<file path="src/rtl/pad_trim_sequencer_pkg.sv">
// pad_trim_pkg: shared FSM encoding, register map addresses and trim field
// layout for the pad trim sequencer.
package pad_trim_pkg;

   // Sequencer FSM states
   typedef enum logic [1:0] {
      ST_IDLE   = 2'd0,
      ST_APPLY  = 2'd1,
      ST_RAMP   = 2'd2,
      ST_SETTLE = 2'd3
   } state_e;

   // Register map
   localparam logic [3:0] ADDR_DR_TARGET = 4'd4;
   localparam logic [3:0] ADDR_DWELL     = 4'd5;
   localparam logic [3:0] ADDR_ANA       = 4'd6;

   // Per-channel trim field layout
   localparam int TRIM_W       = 3;
   localparam int TRIM_PU_BIT  = 0;
   localparam int TRIM_WPU_BIT = 1;
   localparam int TRIM_WPD_BIT = 2;

   // Clamp a requested driver count to the number of physical drivers
   function automatic logic [2:0] sat_target(input logic [2:0] req, input int max_cnt);
      if (int'(req) > max_cnt) begin
         return 3'(max_cnt);
      end
      return req;
   endfunction

endpackage

</file>
<file path="src/rtl/pad_trim_sequencer_dr_ramp.sv">
// dr_ramp: thermometer-coded driver-enable stepper. After start it moves the
// enable vector one driver at a time toward the target, one step every
// dwell+1 cycles, and stops once the target count is reached.
module dr_ramp #(
   parameter int DR_W = 5
) (
   input  logic            clk,
   input  logic            rst_n,
   input  logic            start,
   input  logic [2:0]      target,
   input  logic [7:0]      dwell,
   output logic [DR_W-1:0] dr_en,
   output logic            at_target,
   output logic            step
);
   logic [DR_W-1:0] dr_en_q, dr_en_d, tgt_mask;
   logic [7:0]      cnt_q, cnt_d;
   logic            active_q, active_d;

   // Target count expressed as the thermometer code it should settle on
   always_comb begin
      tgt_mask = '0;
      for (int i = 0; i < DR_W; i++) begin
         tgt_mask[i] = (i < int'(target));
      end
   end

   assign at_target = (dr_en_q == tgt_mask);
   assign step      = active_q && (cnt_q == 8'd0) && !at_target;
   assign dr_en     = dr_en_q;

   // Dwell countdown and single-bit step toward the target
   always_comb begin
      dr_en_d  = dr_en_q;
      cnt_d    = cnt_q;
      active_d = active_q;
      if (start) begin
         active_d = 1'b1;
         cnt_d    = dwell;
      end else if (active_q) begin
         if (at_target) begin
            active_d = 1'b0;
         end else if (cnt_q == 8'd0) begin
            cnt_d = dwell;
            // Both vectors are thermometer codes, so unsigned order equals count order
            if (dr_en_q < tgt_mask) begin
               dr_en_d = (dr_en_q << 1) | DR_W'(1);
            end else begin
               dr_en_d = dr_en_q >> 1;
            end
         end else begin
            cnt_d = cnt_q - 8'd1;
         end
      end
   end

   // Ramp state registers
   always_ff @(posedge clk or negedge rst_n) begin
      if (!rst_n) begin
         dr_en_q  <= '0;
         cnt_q    <= '0;
         active_q <= 1'b0;
      end else begin
         dr_en_q  <= dr_en_d;
         cnt_q    <= cnt_d;
         active_q <= active_d;
      end
   end

endmodule

</file>
<file path="src/rtl/pad_trim_sequencer.sv">
// pad_trim_sequencer: shadow registers plus a commit sequencer that drops
// ana_en, applies a trim snapshot, ramps the ckouta drivers, waits for the
// pads to settle and then restores ana_en.
//
// commit is a one-cycle request. It is accepted immediately when busy is low;
// while busy is high it is remembered in a single pending flag and serviced
// back-to-back, without busy dropping, when the current sequence finishes.
module pad_trim_sequencer
   import pad_trim_pkg::*;
#(
   parameter int NUM_CH     = 3,
   parameter int DR_W       = 5,
   parameter int SETTLE_CYC = 16
) (
   input  logic              clk,
   input  logic              rst_n,
   input  logic              cfg_we,
   input  logic [3:0]        cfg_addr,
   input  logic [7:0]        cfg_wdata,
   input  logic              commit,
   output logic              busy,
   output logic              done,
   output logic              conflict,
   output logic [NUM_CH-1:0] pu_trim,
   output logic [NUM_CH-1:0] weakpu_trim,
   output logic [NUM_CH-1:0] weakpd_trim,
   output logic [DR_W-1:0]   ckouta_dr_en,
   output logic              ana_en,
   output state_e            dbg_state
);
   localparam int            SW          = (SETTLE_CYC > 1) ? $clog2(SETTLE_CYC) : 1;
   localparam logic [SW-1:0] SETTLE_LOAD = SW'(SETTLE_CYC - 1);

   state_e                         state_q, state_d;
   logic [NUM_CH-1:0][TRIM_W-1:0]  trim_sh_q, trim_sh_d, snap_trim_q, snap_trim_d;
   logic [2:0]                     tgt_sh_q, tgt_sh_d, snap_tgt_q, snap_tgt_d;
   logic [7:0]                     dwell_sh_q, dwell_sh_d, snap_dwell_q, snap_dwell_d;
   logic                           ana_sh_q, ana_sh_d, snap_ana_q, snap_ana_d;
   logic                           pending_q, pending_d;
   logic [SW-1:0]                  settle_q, settle_d;
   logic [NUM_CH-1:0]              pu_q, pu_d, wpu_q, wpu_d, wpd_q, wpd_d;
   logic                           ana_q, ana_d, done_q, done_d, conf_q, conf_d;
   logic                           ramp_start, ramp_at_target, ramp_step;
   logic                           finish, restart, take_snap;

   dr_ramp #(.DR_W(DR_W)) u_ramp (
      .clk       (clk),
      .rst_n     (rst_n),
      .start     (ramp_start),
      .target    (snap_tgt_q),
      .dwell     (snap_dwell_q),
      .dr_en     (ckouta_dr_en),
      .at_target (ramp_at_target),
      .step      (ramp_step)
   );

   // The settle count restarts on every output change, so it expires
   // SETTLE_CYC cycles after the last change regardless of how it ended
   assign finish    = (settle_q == '0) &&
                      ((state_q == ST_SETTLE) || ((state_q == ST_RAMP) && ramp_at_target));
   assign restart   = finish && (pending_q || commit);
   assign take_snap = ((state_q == ST_IDLE) && commit) || restart;

   // Shadow register writes; the next value feeds a same-cycle snapshot
   always_comb begin
      trim_sh_d  = trim_sh_q;
      tgt_sh_d   = tgt_sh_q;
      dwell_sh_d = dwell_sh_q;
      ana_sh_d   = ana_sh_q;
      if (cfg_we) begin
         for (int i = 0; i < NUM_CH; i++) begin
            if (cfg_addr == 4'(i)) trim_sh_d[i] = cfg_wdata[TRIM_W-1:0];
         end
         if (cfg_addr == ADDR_DR_TARGET) tgt_sh_d   = sat_target(cfg_wdata[2:0], DR_W);
         if (cfg_addr == ADDR_DWELL)     dwell_sh_d = cfg_wdata;
         if (cfg_addr == ADDR_ANA)       ana_sh_d   = cfg_wdata[0];
      end
   end

   // FSM next state
   always_comb begin
      state_d = state_q;
      unique case (state_q)
         ST_IDLE:   if (commit) state_d = ST_APPLY;
         ST_APPLY:  state_d = ramp_at_target ? ST_SETTLE : ST_RAMP;
         ST_RAMP,
         ST_SETTLE: begin
            if (finish)              state_d = restart ? ST_APPLY : ST_IDLE;
            else if (ramp_at_target) state_d = ST_SETTLE;
         end
         default:   state_d = ST_IDLE;
      endcase
   end

   // FSM decoded outputs
   always_comb begin
      ramp_start = (state_q == ST_APPLY);
      busy       = (state_q != ST_IDLE) || done_q;
      dbg_state  = state_q;
   end

   // Snapshot, pending flag, settle timer and pad-facing output values
   always_comb begin
      snap_trim_d  = snap_trim_q;
      snap_tgt_d   = snap_tgt_q;
      snap_dwell_d = snap_dwell_q;
      snap_ana_d   = snap_ana_q;
      if (take_snap) begin
         snap_trim_d  = trim_sh_d;
         snap_tgt_d   = tgt_sh_d;
         snap_dwell_d = dwell_sh_d;
         snap_ana_d   = ana_sh_d;
      end

      pending_d = pending_q;
      if (restart) pending_d = 1'b0;
      else if (commit && (state_q != ST_IDLE)) pending_d = 1'b1;

      settle_d = settle_q;
      if ((state_q == ST_APPLY) || ramp_step) settle_d = SETTLE_LOAD;
      else if (settle_q != '0) settle_d = settle_q - 1'b1;

      pu_d   = pu_q;
      wpu_d  = wpu_q;
      wpd_d  = wpd_q;
      ana_d  = ana_q;
      conf_d = 1'b0;
      done_d = finish;
      if (state_q == ST_APPLY) begin
         ana_d = 1'b0;
         // Weak pull-up wins a pull-up/pull-down clash so the pad never fights itself
         for (int i = 0; i < NUM_CH; i++) begin
            pu_d[i]  = snap_trim_q[i][TRIM_PU_BIT];
            wpu_d[i] = snap_trim_q[i][TRIM_WPU_BIT];
            wpd_d[i] = snap_trim_q[i][TRIM_WPD_BIT] & ~snap_trim_q[i][TRIM_WPU_BIT];
            conf_d   = conf_d | (snap_trim_q[i][TRIM_WPU_BIT] & snap_trim_q[i][TRIM_WPD_BIT]);
         end
      end
      if (finish) ana_d = snap_ana_q;
   end

   // FSM state register
   always_ff @(posedge clk or negedge rst_n) begin
      if (!rst_n) state_q <= ST_IDLE;
      else        state_q <= state_d;
   end

   // Shadow and snapshot registers
   always_ff @(posedge clk or negedge rst_n) begin
      if (!rst_n) begin
         trim_sh_q    <= '0;
         tgt_sh_q     <= '0;
         dwell_sh_q   <= '0;
         ana_sh_q     <= 1'b0;
         snap_trim_q  <= '0;
         snap_tgt_q   <= '0;
         snap_dwell_q <= '0;
         snap_ana_q   <= 1'b0;
         pending_q    <= 1'b0;
         settle_q     <= '0;
      end else begin
         trim_sh_q    <= trim_sh_d;
         tgt_sh_q     <= tgt_sh_d;
         dwell_sh_q   <= dwell_sh_d;
         ana_sh_q     <= ana_sh_d;
         snap_trim_q  <= snap_trim_d;
         snap_tgt_q   <= snap_tgt_d;
         snap_dwell_q <= snap_dwell_d;
         snap_ana_q   <= snap_ana_d;
         pending_q    <= pending_d;
         settle_q     <= settle_d;
      end
   end

   // Pad-facing output registers, cleared asynchronously by reset
   always_ff @(posedge clk or negedge rst_n) begin
      if (!rst_n) begin
         pu_q   <= '0;
         wpu_q  <= '0;
         wpd_q  <= '0;
         ana_q  <= 1'b0;
         done_q <= 1'b0;
         conf_q <= 1'b0;
      end else begin
         pu_q   <= pu_d;
         wpu_q  <= wpu_d;
         wpd_q  <= wpd_d;
         ana_q  <= ana_d;
         done_q <= done_d;
         conf_q <= conf_d;
      end
   end

   assign pu_trim     = pu_q;
   assign weakpu_trim = wpu_q;
   assign weakpd_trim = wpd_q;
   assign ana_en      = ana_q;
   assign done        = done_q;
   assign conflict    = conf_q;

endmodule

</file>
<file path="config.mk">
export PLATFORM = ihp-sg13g2
export DESIGN_NAME = pad_trim_sequencer
export DESIGN_NICKNAME = d
export VERILOG_FILES = /design/src/rtl/pad_trim_sequencer_pkg.sv /design/src/rtl/pad_trim_sequencer_dr_ramp.sv /design/src/rtl/pad_trim_sequencer.sv
export SDC_FILE = /design/constraint.sdc
export NUM_CORES = 1
export LEC_CHECK = 0
export BUFFER_PORTS_ARGS = -buffer_cell sg13g2_buf_2
export CORE_MARGIN = 22
export CORE_UTILIZATION = 45
export DETAILED_ROUTE_END_ITERATION = 7
export PLACE_DENSITY = 0.65
export SLEW_MARGIN = 20
export SYNTH_ARGS = -nofsm -noshare
export SYNTH_HDL_FRONTEND = slang
export SYNTH_SLANG_ARGS = --single-unit
</file>
<file path="constraint.sdc">
create_clock -name clk -period 2.1 [get_ports clk]
set_clock_uncertainty 0.2 [all_clocks]
set_input_delay 0.21 -clock clk [delete_from_list [all_inputs] [get_ports clk]]
set_output_delay 0.21 -clock clk [all_outputs]
set_load 0.05 [all_outputs]
</file>
# Word-level counts from Yosys, hierarchy flattened
# Index checks and enable logic that the tools add are counted.
# classes
addsub	2
n_lt_le_gt_ge	7
eq_ne	12
muxes	36
bitwise_logic	13
reduce_logical	27
# op_table
operator	count
two-way mux 8 bit	6
two-way mux 3 bit	7
two-way mux 1 bit	15
== test 4 x 3 -> 1 bit, second input constant	3
nonzero test 2 bit	5
two-way mux 9 bit	1
logical NOT 4 bit	2
logical NOT 8 bit	1
two-way mux 4 bit	2
subtractor 8 x 1 -> 8 bit, second input constant	1
logical AND 1 bit	7
AND 1 bit	6
less-than comparator 1 x 3 -> 1 bit, first input constant	2
less-than comparator 2 x 3 -> 1 bit, first input constant	2
two-way mux 2 bit	3
one-hot mux 2 bit (3 select lines)	1
== test 5 bit	1
logical OR 1 bit	5
less-than comparator 5 bit	1
two-way mux 5 bit	1
NOT 1 bit	5
== test 2 bit, second input constant	2
== test 4 x 1 -> 1 bit, second input constant	1
== test 4 x 2 -> 1 bit, second input constant	1
other kinds (13)	16
# totals
register_bits	75
inputBits	16
output_inout_bits	20

# Logic depth before layout (Yosys ltp)
# Gate-level depths: netlist of the first run.
# depth
ltp_word	9
ltp_mapped	9
mapped_depth_nobuf	6

# Hierarchy
# A second synthesis of the first run with hierarchy kept.
# unflattened
cells_unflattened	321
area_unflattened_um2	6478.9
# by_module_without_submodules
module	n_inst	cells_each	area_per_inst_um2	seq_area_each_um2
pad_trim_sequencer	1	173	4483.3	2988.3
dr_ramp	1	148	1995.6	685.8

# Least setup slack after synthesis of the first run
# No wires, ideal clock.
# synth_path
kind	register to register
from	register u_ramp.dr_en_q[3], in the netlist u_ramp.dr_en[3]
to	register snap_tgt_q[0]
arrival_ns	1.384
t_required_ns	1.778
path_slack_ns	0.393
stages_incl_launch_ff	9
period_less_slack_ns	1.707
path_cell_list	dfrbpq_1 and2_1 o21ai_1 a22oi_1 buf_4 nor2_2 nor4_2 buf_8 mux2_1
# synth_between
elab_chain_cells	6
# synth_lines
element	line	text
from (decl)	pad_trim_sequencer_dr_ramp.sv:16	logic [DR_W-1:0] dr_en_q, dr_en_d, tgt_mask;
from (signal assigned)	pad_trim_sequencer_dr_ramp.sv:64	dr_en_q <= dr_en_d;
== test 5 bit	pad_trim_sequencer_dr_ramp.sv:28	assign at_target = (dr_en_q == tgt_mask);
logical AND 1 bit	pad_trim_sequencer.sv:60	((state_q == ST_SETTLE) || ((state_q == ST_RAMP) && ramp_at_target));
logical OR 1 bit	pad_trim_sequencer.sv:60	
logical AND 1 bit	pad_trim_sequencer.sv:59	assign finish = (settle_q == '0) &&
logical AND 1 bit	pad_trim_sequencer.sv:61	assign restart = finish && (pending_q || commit);
logical OR 1 bit	pad_trim_sequencer.sv:62	assign take_snap = ((state_q == ST_IDLE) && commit) || restart;
to (signal assigned)	pad_trim_sequencer.sv:167	snap_tgt_q <= snap_tgt_d;
to (decl)	pad_trim_sequencer.sv:36	logic [2:0] tgt_sh_q, tgt_sh_d, snap_tgt_q, snap_tgt_d;
# No other way between the ends.
# A chain may end at the register's enable or synchronous reset.

# Worst setup path in the final report of the first run
# layout_path
from	register snap_tgt_q[2]
to	register snap_trim_q[1] in the netlist's numbering
# layout_between
elab_chain_cells	7
# layout_lines
element	line	text
less-than comparator 1 x 3 -> 1 bit, or another cell as far along	pad_trim_sequencer_dr_ramp.sv:24	tgt_mask[i] = (i < int'(target));
== test 5 bit *	pad_trim_sequencer_dr_ramp.sv:28	
logical AND 1 bit *	pad_trim_sequencer.sv:60	
logical OR 1 bit *	pad_trim_sequencer.sv:60	
logical AND 1 bit *	pad_trim_sequencer.sv:59	
logical AND 1 bit *	pad_trim_sequencer.sv:61	
logical OR 1 bit *	pad_trim_sequencer.sv:62	
to (signal assigned)	pad_trim_sequencer.sv:166	snap_trim_q <= snap_trim_d;
to (decl)	pad_trim_sequencer.sv:35	logic [NUM_CH-1:0][TRIM_W-1:0] trim_sh_q, trim_sh_d, snap_trim_q, snap_trim_d;
# Mark *: on every way between the ends. The rest lies on a longest branch, timed or not.

==> key figures, run 1 <==
Run
  • Reported max-cap violation count: 0

Power
  • Leakage dissipation: 0.457 uW
  • Combinational cell fraction of total power: 0.275
  • Clock share of power: 0.177
  • Sequential fraction of design power: 0.547
  • Switching share of power: 0.255
  • Pwr per Cell Area: 737 mW/mm2
  • Cell-internal power: 3970 uW
  • NetSw: 1360 uW
  • VDD IR max: 6920 uV

Yosys
  • Most frequent cell after synthesis: dfrbpq_1
  • Post-synthesis share of cell area spent on and, or, nand and nor gates: 0.123
  • Warnings, synthesis: 1
  • Synthesized area per cell: 21.2 um2
  • Flop and latch count out of synthesis: 75
  • Top cell type's share of synthesized area: 0.585
  • Fraction of the mapped netlist area in compound gates: 0.0843
  • Share of synthesized area spent on multiplexers: 0.159
  • Main flop type after synthesis: dfrbpq_1
  • Synth Cell Area: 0.00628 mm2
  • Share of the synthesized netlist area taken by xor and xnor gates: 0.00925
  • Synthesized instance count: 296
  • Leading cell types by total area after synthesis: dfrbpq_1 (59%), mux2_1 (16%), o21ai_1 (2.6%)
  • Most area-hungry cell type in the Yosys netlist: dfrbpq_1
  • Nets in the synthesized netlist: 312
  • Synth cell types: 30
  • Post-synthesis sequential area ratio: 0.585
  • Dominant combinational cell family by area after synthesis: multiplexers
  • Post-synth top cells: dfrbpq_1 (75), mux2_1 (54), nor2_1 (18), o21ai_1 (18), a21oi_1 (16)

Timing
  • Final TNS setup: 0 ns
  • Smallest setup slack after layout: 0.336 ns
  • Relative slew slack: 0.829
  • Number of max-fanout violations in the final report: 1
  • Clock period minus final worst setup slack: 1.76 ns
  • Transition time at the pin with the least slew margin: 0.429 ns
  • Tcrit/Tclk final: 0.840
  • Final number of max-transition violations: 0
  • Fmax: 0.567 GHz
  • Unrepaired setup endpoints after global routing: no
  • Final number of hold-violating endpoints: 0
  • Setup violation total in the final timing report: 0

Placed design
  • Post-Place Worst Slack: 0.337 ns
  • Total of buffers placed on input and output ports: 35
  • Routability cong.: 0.517
  • HPWL after detailed placement: 7400 um

Final layout
  • Proportion of layout cells with a drive suffix above 1: 0.160
  • Layout net count: 394
  • Number of antenna repair diodes: 0
  • Filler cells: 740
  • Synthesis-to-layout area growth: 15.3%

CTS
  • Post-CTS Resized: 0
  • CTS Root Buffer Type: buf_4
  • Clock buffer count from CTS: 17
  • Reg clk slew, reported paths: 0.03 ns
  • Number of levels in the clock H-tree: 4
  • Max Buffers Root-to-Sink: 2
  • Buffers inserted during post-CTS setup optimization: 0
  • TritonCTS clock tree: done
  • Skew-Pair Late Insertion Delay: 0.33 ns
  • Clk sinks: 75

Setup path
  • Critical Path Sink Type: register
  • Slack of the worst reg-to-reg path: 0.34 ns
  • CP Launch Type: register
  • Endpoint required time on the critical path: 2.11 ns
  • Maximum fanout along the worst path: 6
  • Crit path DAT: 1.78 ns
  • Crit path kind: register to register

Drt
  • Routed length per instance: 26.0 um
  • DR vias: 2429
  • Length of the first detailed-routing pass in iterations: 4
  • Number of nets with antenna violations after detailed routing: 0
  • Drt drc: 0
  • DRT iter0 DRCs: 112
  • Sum of routed wire length over all layers: 9920 um
  • DR vias/cell: 6.38

Floorplan
  • Effective utilization at floorplan: 0.456
  • Area inside the core boundary: 0.0138 mm2
  • Die outline width: 162 um
  • Row count: 31
  • Tap cell instance count: 0
  • Die Footprint: 0.0263 mm2
  • I/O Pins: 36
  • Y dimension of the die: 162 um

Global routing
  • Sum of overflow across all layers after global routing: 0
  • Vias in the first global route: 2576
  • Largest net degree at the start of global routing: 17
  • Number of antenna violations at the first check in global routing: 0
  • Overall Global Routing Usage: 0.0543
  • Global-route wire length before repair: 16000 um

Min path
  • Type of the tightest min-delay check: input port to register

Status
  • Status: finished with violations
  • Violations in the final reports: fanout limit
==> layer usage <==
layer,vias up,GRT usage,wire length (um)
Metal1,1274,-,-
Metal2,1134,0.126,4920
Metal3,21,0.0945,4890
Metal4,0,0,107
Metal5,-,0,0
==> power groups by stage <==
stage | logic (uW) | registers, uW | clock network (uW)
3_3_place_gp | 1440 | 2930 | 0
4_1_cts | 1470 | 2920 | 966
6_report | 1470 | 2920 | 945
2_1_floorplan | 1060 | 3040 | 0
3_5_place_dp | 1460 | 2940 | 0
5_1_grt | 1600 | 2970 | 1020
==> sequential cells by signal (all words and copies together) (netlist names) <==
signal           count
ana_sh_q             1
pu_trim              3
tgt_sh_q             3
u_ramp.cnt_q         8
snap_tgt_q           3
pending_q            1
done                 1
trim_sh_q            9
ana_en               1
snap_ana_q           1
settle_q             4
dwell_sh_q           8
snap_dwell_q         8
dbg_state            2
snap_trim_q          9
u_ramp.dr_en         5
weakpd_trim          3
weakpu_trim          3
conflict             1
u_ramp.active_q      1
==> logic make-up after synthesis <==
| group | count (synthesis) |
|---|---|
| AND/OR/NAND/NOR | 85 |
| flip-flops | 75 |
| multiplexers | 55 |
| AO/OA/AOI/OAI | 52 |
| buffers and inverters | 25 |
| XOR/XNOR | 4 |
==> critical path: stages (launching register included) <==
cell and delay [ns]:
dfrbpq_1 0.20, buf_1 0.13, and2_1 0.12, o21ai_1 0.07, a22oi_1 0.17, nor2_2 0.08
nor4_2 0.26, buf_1 0.22, mux2_1 0.19
==> cells in the final DEF, fill, tap and decap left out, types with 9 or more instances in the layout <==
cell type | Yosys | routed
dfrbpq_1 | 75 | 75
mux2_1 | 54 | 54
dlygate4sd3_1 | 0 | 11
nand2b_1 | 12 | 12
o21ai_1 | 18 | 18
inv_1 | 14 | 19
nand2_1 | 14 | 14
nor3_1 | 9 | 9
a21oi_1 | 16 | 16
a22oi_1 | 9 | 9
buf_1 | 4 | 24
buf_8 | 4 | 16
buf_2 | 0 | 39
nor2_1 | 18 | 18
==> final cells by class <==
type	instances	area [um2]	area share
flip-flops and latches	75	3670	0.508
multi-input cells	196	2360	0.326
repair buffers	74	708	0.0978
clock buffers	17	392	0.0541
inverters	14	76.2	0.0105
clock inverters	5	27.2	0.00376
==> path summary, 6_finish.rpt <==
path / start / to / cells past startpoint
worst min-delay path: cfg_addr[1] / tgt_sh_q[0]$_DFF_PN0_ / 4
min in group asynchronous: rst_n / snap_dwell_q[1]$_DFFE_PN0P_ / 2
worst min register to register: weakpd_trim[2]$_DFFE_PN0P_ / weakpd_trim[2]$_DFFE_PN0P_ / 2
max in group asynchronous: rst_n / u_ramp.dr_en[1]$_DFFE_PN0P_ / 4
worst max-delay path: snap_tgt_q[2]$_DFFE_PN0P_ / snap_trim_q[1]$_DFFE_PN0P_ / 8
worst max register to register: snap_tgt_q[2]$_DFFE_PN0P_ / snap_trim_q[1]$_DFFE_PN0P_ / 8
==> stage by stage <==
| step | hold slack (ns) | util | total power (uW) | instances | area [um2] |
|---|---|---|---|---|---|
| 3_5_place_dp | 0.0823 | 0.482 | 4400 | 348 | 6640 |
| 3_3_place_gp | 0.0779 | 0.482 | 4370 | 348 | 6640 |
| 5_1_grt | 0.0300 | 0.525 | 5590 | 381 | 7240 |
| 6_report | 0.0172 | 0.525 | 5330 | 381 | 7240 |
| 2_1_floorplan | 0.0654 | - | 4110 | 296 | 6280 |
| 4_1_cts | 0.00703 | 0.525 | 5360 | 381 | 7240 |
==> what timing repair did <==
action / in CTS / in global routing
hold endpoints to repair: 31 / 0
endpoints found under the setup margin: 0 / 0
hold buffers: 11 / 0
No activity file was read; power rests on OpenSTA's default activity.
==> run 2, diff against run 1 <==
Settings changed: PLACE_DENSITY 0.65 to 0.68.
Clock period 2.1 ns to 1.6 ns, I/O delays scaled along.
==> key figures, run 2 (synthesis results as in run 1) <==
Timing
  • Transition time at the pin with the least slew margin: 0.347 ns
  • Final TNS setup: -0.00152 ns
  • Final number of hold-violating endpoints: 0
  • Clock period minus final worst setup slack: 1.60 ns
  • Number of max-fanout violations in the final report: 1
  • Smallest setup slack after layout: -0.00152 ns
  • Tcrit/Tclk final: 1.00
  • Relative slew slack: 0.861
  • Setup violation total in the final timing report: 1
  • Fmax: 0.624 GHz
  • Final number of max-transition violations: 0
  • Unrepaired setup endpoints after global routing: no

Drt
  • Number of nets with antenna violations after detailed routing: 0
  • DR vias/cell: 6.22
  • DR vias: 2570
  • Length of the first detailed-routing pass in iterations: 4
  • Routed length per instance: 25.8 um
  • DRT iter0 DRCs: 130
  • Drt drc: 0
  • Sum of routed wire length over all layers: 10700 um

Setup path
  • Most used cell along the critical path: dlygate4sd3_1
  • CP Launch Type: input port
  • Endpoint required time on the critical path: 1.61 ns
  • Crit path DAT: 1.62 ns
  • Maximum fanout along the worst path: 3
  • Combined buffer and inverter count along the critical path: 3
  • Critical Path Sink Type: register
  • CP peak stage delay: 0.38 ns
  • Cells on worst reg2reg path: 9
  • Critical path's slowest cell: dlygate4sd3_1
  • Cell count along the critical path: 7
  • Crit path kind: input port to register
  • CP cell instances: dlygate4sd3_1, buf_2, nand2b_1, nor2_1, nand3_1, mux2_1, dlygate4sd3_1
  • CP delay by family, top: buffers and inverters

Placed design
  • HPWL after detailed placement: 7760 um
  • Post-place instance area: 0.00675 mm2
  • Total of buffers placed on input and output ports: 35
  • Routability cong.: 0.512

CTS
  • Reg clk slew, reported paths: 0.03 ns
  • TritonCTS clock tree: done
  • Clock buffer count from CTS: 17
  • Clk sinks: 75
  • Skew-Pair Late Insertion Delay: 0.33 ns
  • CTS Root Buffer Type: buf_4
  • Max Buffers Root-to-Sink: 2
  • Number of levels in the clock H-tree: 4

Status
  • Status: finished with violations
  • Violations in the final reports: fanout limit, setup timing

Floorplan
  • Y dimension of the die: 162 um
  • Tap cell instance count: 0
  • I/O Pins: 36
  • Die Footprint: 0.0263 mm2
  • Effective utilization at floorplan: 0.456
  • Area inside the core boundary: 0.0138 mm2
  • Row count: 31
  • Die outline width: 162 um

Power
  • VDD IR max: 17200 uV
  • Pwr per Cell Area: 966 mW/mm2
  • Leakage dissipation: 0.438 uW
  • Final Total Pwr: 7390 uW

Min path
  • Worst hold path stage count: 5
  • Type of the tightest min-delay check: input port to register

Final layout
  • Registers with the most flip-flops: snap_trim_q (9), trim_sh_q (9)
  • Area taken by multi-input logic gates: 0.00239 mm2
  • Top library cells by usage in the layout, fill and taps aside: dfrbpq_1 (68), mux2_1 (54), buf_1 (42), buf_2 (41), buf_8 (21)
  • Leading cell type in the layout, fill and taps excluded: dfrbpq_1
  • Proportion of layout cells with a drive suffix above 1: 0.194
  • Number of antenna repair diodes: 0
  • Cell area after layout: 0.00765 mm2
  • Filler cells: 724
  • Layout net count: 416
  • Synthesis-to-layout area growth: 21.9%
  • Sequential cell area: 0.00369 mm2

Global routing
  • Vias in the first global route: 2628
  • Largest net degree at the start of global routing: 17
  • Global-route wire length before repair: 17000 um
  • Number of antenna violations at the first check in global routing: 0
  • Sum of overflow across all layers after global routing: 0
  • Overall Global Routing Usage: 0.0578

Run
  • Reported max-cap violation count: 0
[run 2: changes by cell type in the layout (fill, tap and decap cells not counted), moves of 5 or more]
| cell | before | now |
|---|---|---|
| dlygate4sd3_1 | 11 | 16 |
| buf_1 | 24 | 42 |
| dfrbpq_1 | 75 | 68 |
| dfrbpq_2 | 0 | 7 |
| buf_8 | 16 | 21 |
[run 2: worst paths after layout]
kind                                                     to  slack [ns]                  startpoint
worst max-delay path                 trim_sh_q[4]$_DFF_PN0_      -0.002                 cfg_addr[3]
worst min-delay path                  tgt_sh_q[0]$_DFF_PN0_        0.04                 cfg_addr[1]
min in group asynchronous       snap_dwell_q[5]$_DFFE_PN0P_        0.20                       rst_n
max in group asynchronous             tgt_sh_q[0]$_DFF_PN0_        0.54                       rst_n
worst max register to register  snap_dwell_q[1]$_DFFE_PN0P_        0.07   snap_tgt_q[0]$_DFFE_PN0P_
worst min register to register   weakpd_trim[2]$_DFFE_PN0P_        0.08  weakpd_trim[2]$_DFFE_PN0P_
[run 2: area by class of cell]
cell class              instances  share of cell area
clock buffers                  27              0.0607
clock inverters                 5             0.00356
inverters                      14             0.00996
multi-input cells             196               0.312
flip-flops and latches         75               0.482
repair buffers                 96               0.132
[run 2: per-stage QoR]
step,utilization,setup WS (ns),cells,hold WS [ns]
after floorplan,-,0.00150,296,0.0570
after global placement,0.490,0.0452,358,0.0740
after detailed placement,0.490,-0.0245,358,0.0777
after CTS,0.544,0.00442,405,0.00654
after global routing,0.555,0.000923,413,0.0208
final,0.555,-0.00152,413,0.0395
[run 2: worst reg2reg max path, stage by stage, from the launching register on]
cell      delay [ns]
dfrbpq_2        0.20
buf_2           0.09
nor2_2          0.06
nor2_1          0.05
a22oi_1         0.10
o21ai_1         0.11
nor4_2          0.22
buf_8           0.14
buf_8           0.09
mux2_1          0.16
[run 2: metal layers]
metal   GRT usage  wire length (um)
Metal2      0.141              5380
Metal3     0.0953              4910
Metal4          0               362
Metal5          0                18
[run 2: repair_timing]
| action | in CTS | in global routing |
|---|---|---|
| setup buffers | 0 | 7 |
| hold endpoints to repair | 48 | 1 |
| gates resized for setup | 2 | 13 |
| hold buffers | 15 | 1 |
| pin swaps | 0 | 4 |
| setup endpoints to repair | 1 | 34 |
[run 2: where the power goes]
| part | total (uW) | internal [uW] | switching (uW) |
|---|---|---|---|
| sequential | 3860 | 3520 | 341 |
| combinational | 2190 | 1150 | 1040 |
| clock | 1340 | 832 | 507 |
==> run 3, diff against run 2 <==
Settings changed: CORE_ASPECT_RATIO set to 0.6.
==> key figures, run 3 (synthesis results as in run 1) <==
Final layout
  • Sequential cell area: 0.00369 mm2
  • Number of antenna repair diodes: 0
  • Leading cell type in the layout, fill and taps excluded: dfrbpq_1
  • Top library cells by usage in the layout, fill and taps aside: dfrbpq_1 (67), mux2_1 (54), buf_1 (44), buf_2 (42), inv_1 (19)
  • Cell area after layout: 0.00794 mm2
  • Filler cells: 689
  • Synthesis-to-layout area growth: 26.5%
  • Non-filler cells in the finished layout: 410
  • Proportion of layout cells with a drive suffix above 1: 0.202
  • Registers with the most flip-flops: snap_trim_q (9), trim_sh_q (9)
  • Layout net count: 413
  • Area taken by multi-input logic gates: 0.00240 mm2

Floorplan
  • Row count: 24
  • Tap cell instance count: 0
  • Die Footprint: 0.0266 mm2
  • Area inside the core boundary: 0.0138 mm2
  • I/O Pins: 36
  • Die outline width: 196 um
  • Effective utilization at floorplan: 0.455
  • Y dimension of the die: 135 um

Placed design
  • Post-Place Worst Slack: -0.0251 ns
  • Post-place instance area: 0.00683 mm2
  • Number of cells after detailed placement: 363
  • HPWL after detailed placement: 7880 um
  • Total of buffers placed on input and output ports: 35
  • Routability cong.: 0.527

CTS
  • CTS Root Buffer Type: buf_8
  • Number of levels in the clock H-tree: 4
  • Reg clk slew, reported paths: 0.03 ns
  • TritonCTS clock tree: done
  • Clock buffer count from CTS: 17
  • Max Buffers Root-to-Sink: 2
  • Skew-Pair Late Insertion Delay: 0.30 ns
  • Clk sinks: 75

Setup path
  • CP Launch Type: register
  • Cells on worst reg2reg path: 8
  • Maximum fanout along the worst path: 6
  • Crit path DAT: 1.48 ns
  • Endpoint required time on the critical path: 1.58 ns
  • Crit path kind: register to register
  • Slack of the worst reg-to-reg path: 0.09 ns
  • Crit Reg-Reg Endpoint: ana_en$_DFFE_PN0P_
  • Beginning of the worst register-to-register path: snap_tgt_q[0]$_DFFE_PN0P_
  • Critical Path Sink Type: register

Timing
  • Setup violation total in the final timing report: 0
  • Tcrit/Tclk final: 0.941
  • Smallest setup slack after layout: 0.0939 ns
  • Final number of hold-violating endpoints: 0
  • Clock period minus final worst setup slack: 1.51 ns
  • Fmax: 0.664 GHz
  • Final number of max-transition violations: 0
  • Transition time at the pin with the least slew margin: 0.340 ns
  • Number of max-fanout violations in the final report: 1
  • Final TNS setup: 0 ns
  • Relative slew slack: 0.864
  • Worst hold slack: 0.0227 ns

Drt
  • Sum of routed wire length over all layers: 10800 um
  • Drt drc: 0
  • Length of the first detailed-routing pass in iterations: 4
  • Routed length per instance: 26.4 um
  • DR vias/cell: 6.15
  • DRT iter0 DRCs: 87
  • Wire length on Metal4: 150 um
  • Post-route Metal2 wirelength: 5350 um
  • DR vias: 2522
  • Number of nets with antenna violations after detailed routing: 0
  • Metal3 WL post-DR: 5340 um

Global routing
  • Largest net degree at the start of global routing: 17
  • Sum of overflow across all layers after global routing: 0
  • Overall Global Routing Usage: 0.0576
  • Vias in the first global route: 2694
  • Global-route wire length before repair: 17200 um
  • Number of antenna violations at the first check in global routing: 0

Min path
  • Worst hold path stage count: 4
  • End point of the most critical hold path: ana_sh_q$_DFF_PN0_
  • Hold path startpoint: cfg_we
  • Type of the tightest min-delay check: input port to register

Status
  • Status: finished with violations
  • Violations in the final reports: fanout limit

Power
  • Leakage dissipation: 0.435 uW
  • Pwr per Cell Area: 1040 mW/mm2
  • VDD IR max: 7750 uV

Run
  • Reported max-cap violation count: 0
run 3: cell types whose count changed in the layout (fill, tap and decap cells not counted), sizes merged:
cell / before / now
buf: 107 / 109
dlygate4sd3: 16 / 11
run 3: where the power goes:
part	switching, uW	internal, uW	total, uW
Combinational	1080	1110	2190
Sequential	315	3530	3840
Clock	646	1570	2220
run 3: worst max-delay path by stage:
stage          depth (start not counted)                     endpoint                         from  slack (ns)
2_1_floorplan                          8    snap_tgt_q[0]$_DFFE_PN0P_  u_ramp.dr_en[0]$_DFFE_PN0P_       0.002
3_3_place_gp                           8   snap_trim_q[2]$_DFFE_PN0P_    snap_tgt_q[0]$_DFFE_PN0P_        0.05
3_5_place_dp                           7  u_ramp.dr_en[3]$_DFFE_PN0P_    snap_tgt_q[0]$_DFFE_PN0P_       -0.03
4_1_cts                                8   snap_trim_q[5]$_DFFE_PN0P_    snap_tgt_q[0]$_DFFE_PN0P_       0.005
5_1_grt                                9           ana_en$_DFFE_PN0P_    snap_tgt_q[0]$_DFFE_PN0P_      -0.006
6_report                               8           ana_en$_DFFE_PN0P_    snap_tgt_q[0]$_DFFE_PN0P_        0.09
run 3: repair_timing:
action,4_1_cts,5_1_grt
setup buffers,3,2
pin swaps,1,4
endpoints found under the setup margin,6,13
hold endpoints to repair,33,0
gates resized for setup,0,10
hold buffers,11,0
run 3: routing by layer:
| layer | up-vias | global-route usage | share of wire |
|---|---|---|---|
| Metal1 | 1319 | - | - |
| Metal3 | 47 | 0.102 | 0.49 |
| Metal4 | 0 | 0 | 0.014 |
| Metal2 | 1156 | 0.132 | 0.49 |
| Metal5 | - | 0 | 0 |
run 3: layout make-up:
cell class | count | share of cell area
Multi-Input combinational cell | 196 | 0.302
Clock inverter | 5 | 0.00343
Clock buffer | 27 | 0.104
Inverter | 14 | 0.00960
Sequential cell | 75 | 0.465
Timing Repair Buffer | 93 | 0.117
run 3: stage by stage:
stage / util / power (uW)
CTS: 0.571 / 8240
detailed placement: 0.495 / 5960
global route: 0.575 / 8610
global placement: 0.495 / 5910
finish: 0.575 / 8250
floorplan: - / 5390
run 3: worst max-delay path: stages, from the launching register on:
cell      delay, ns
dfrbpq_2       0.21
nor2b_1        0.09
or3_2          0.16
a22oi_1        0.12
buf_1          0.12
buf_2          0.11
nand2_1        0.12
a21oi_2        0.13
a21o_1         0.12
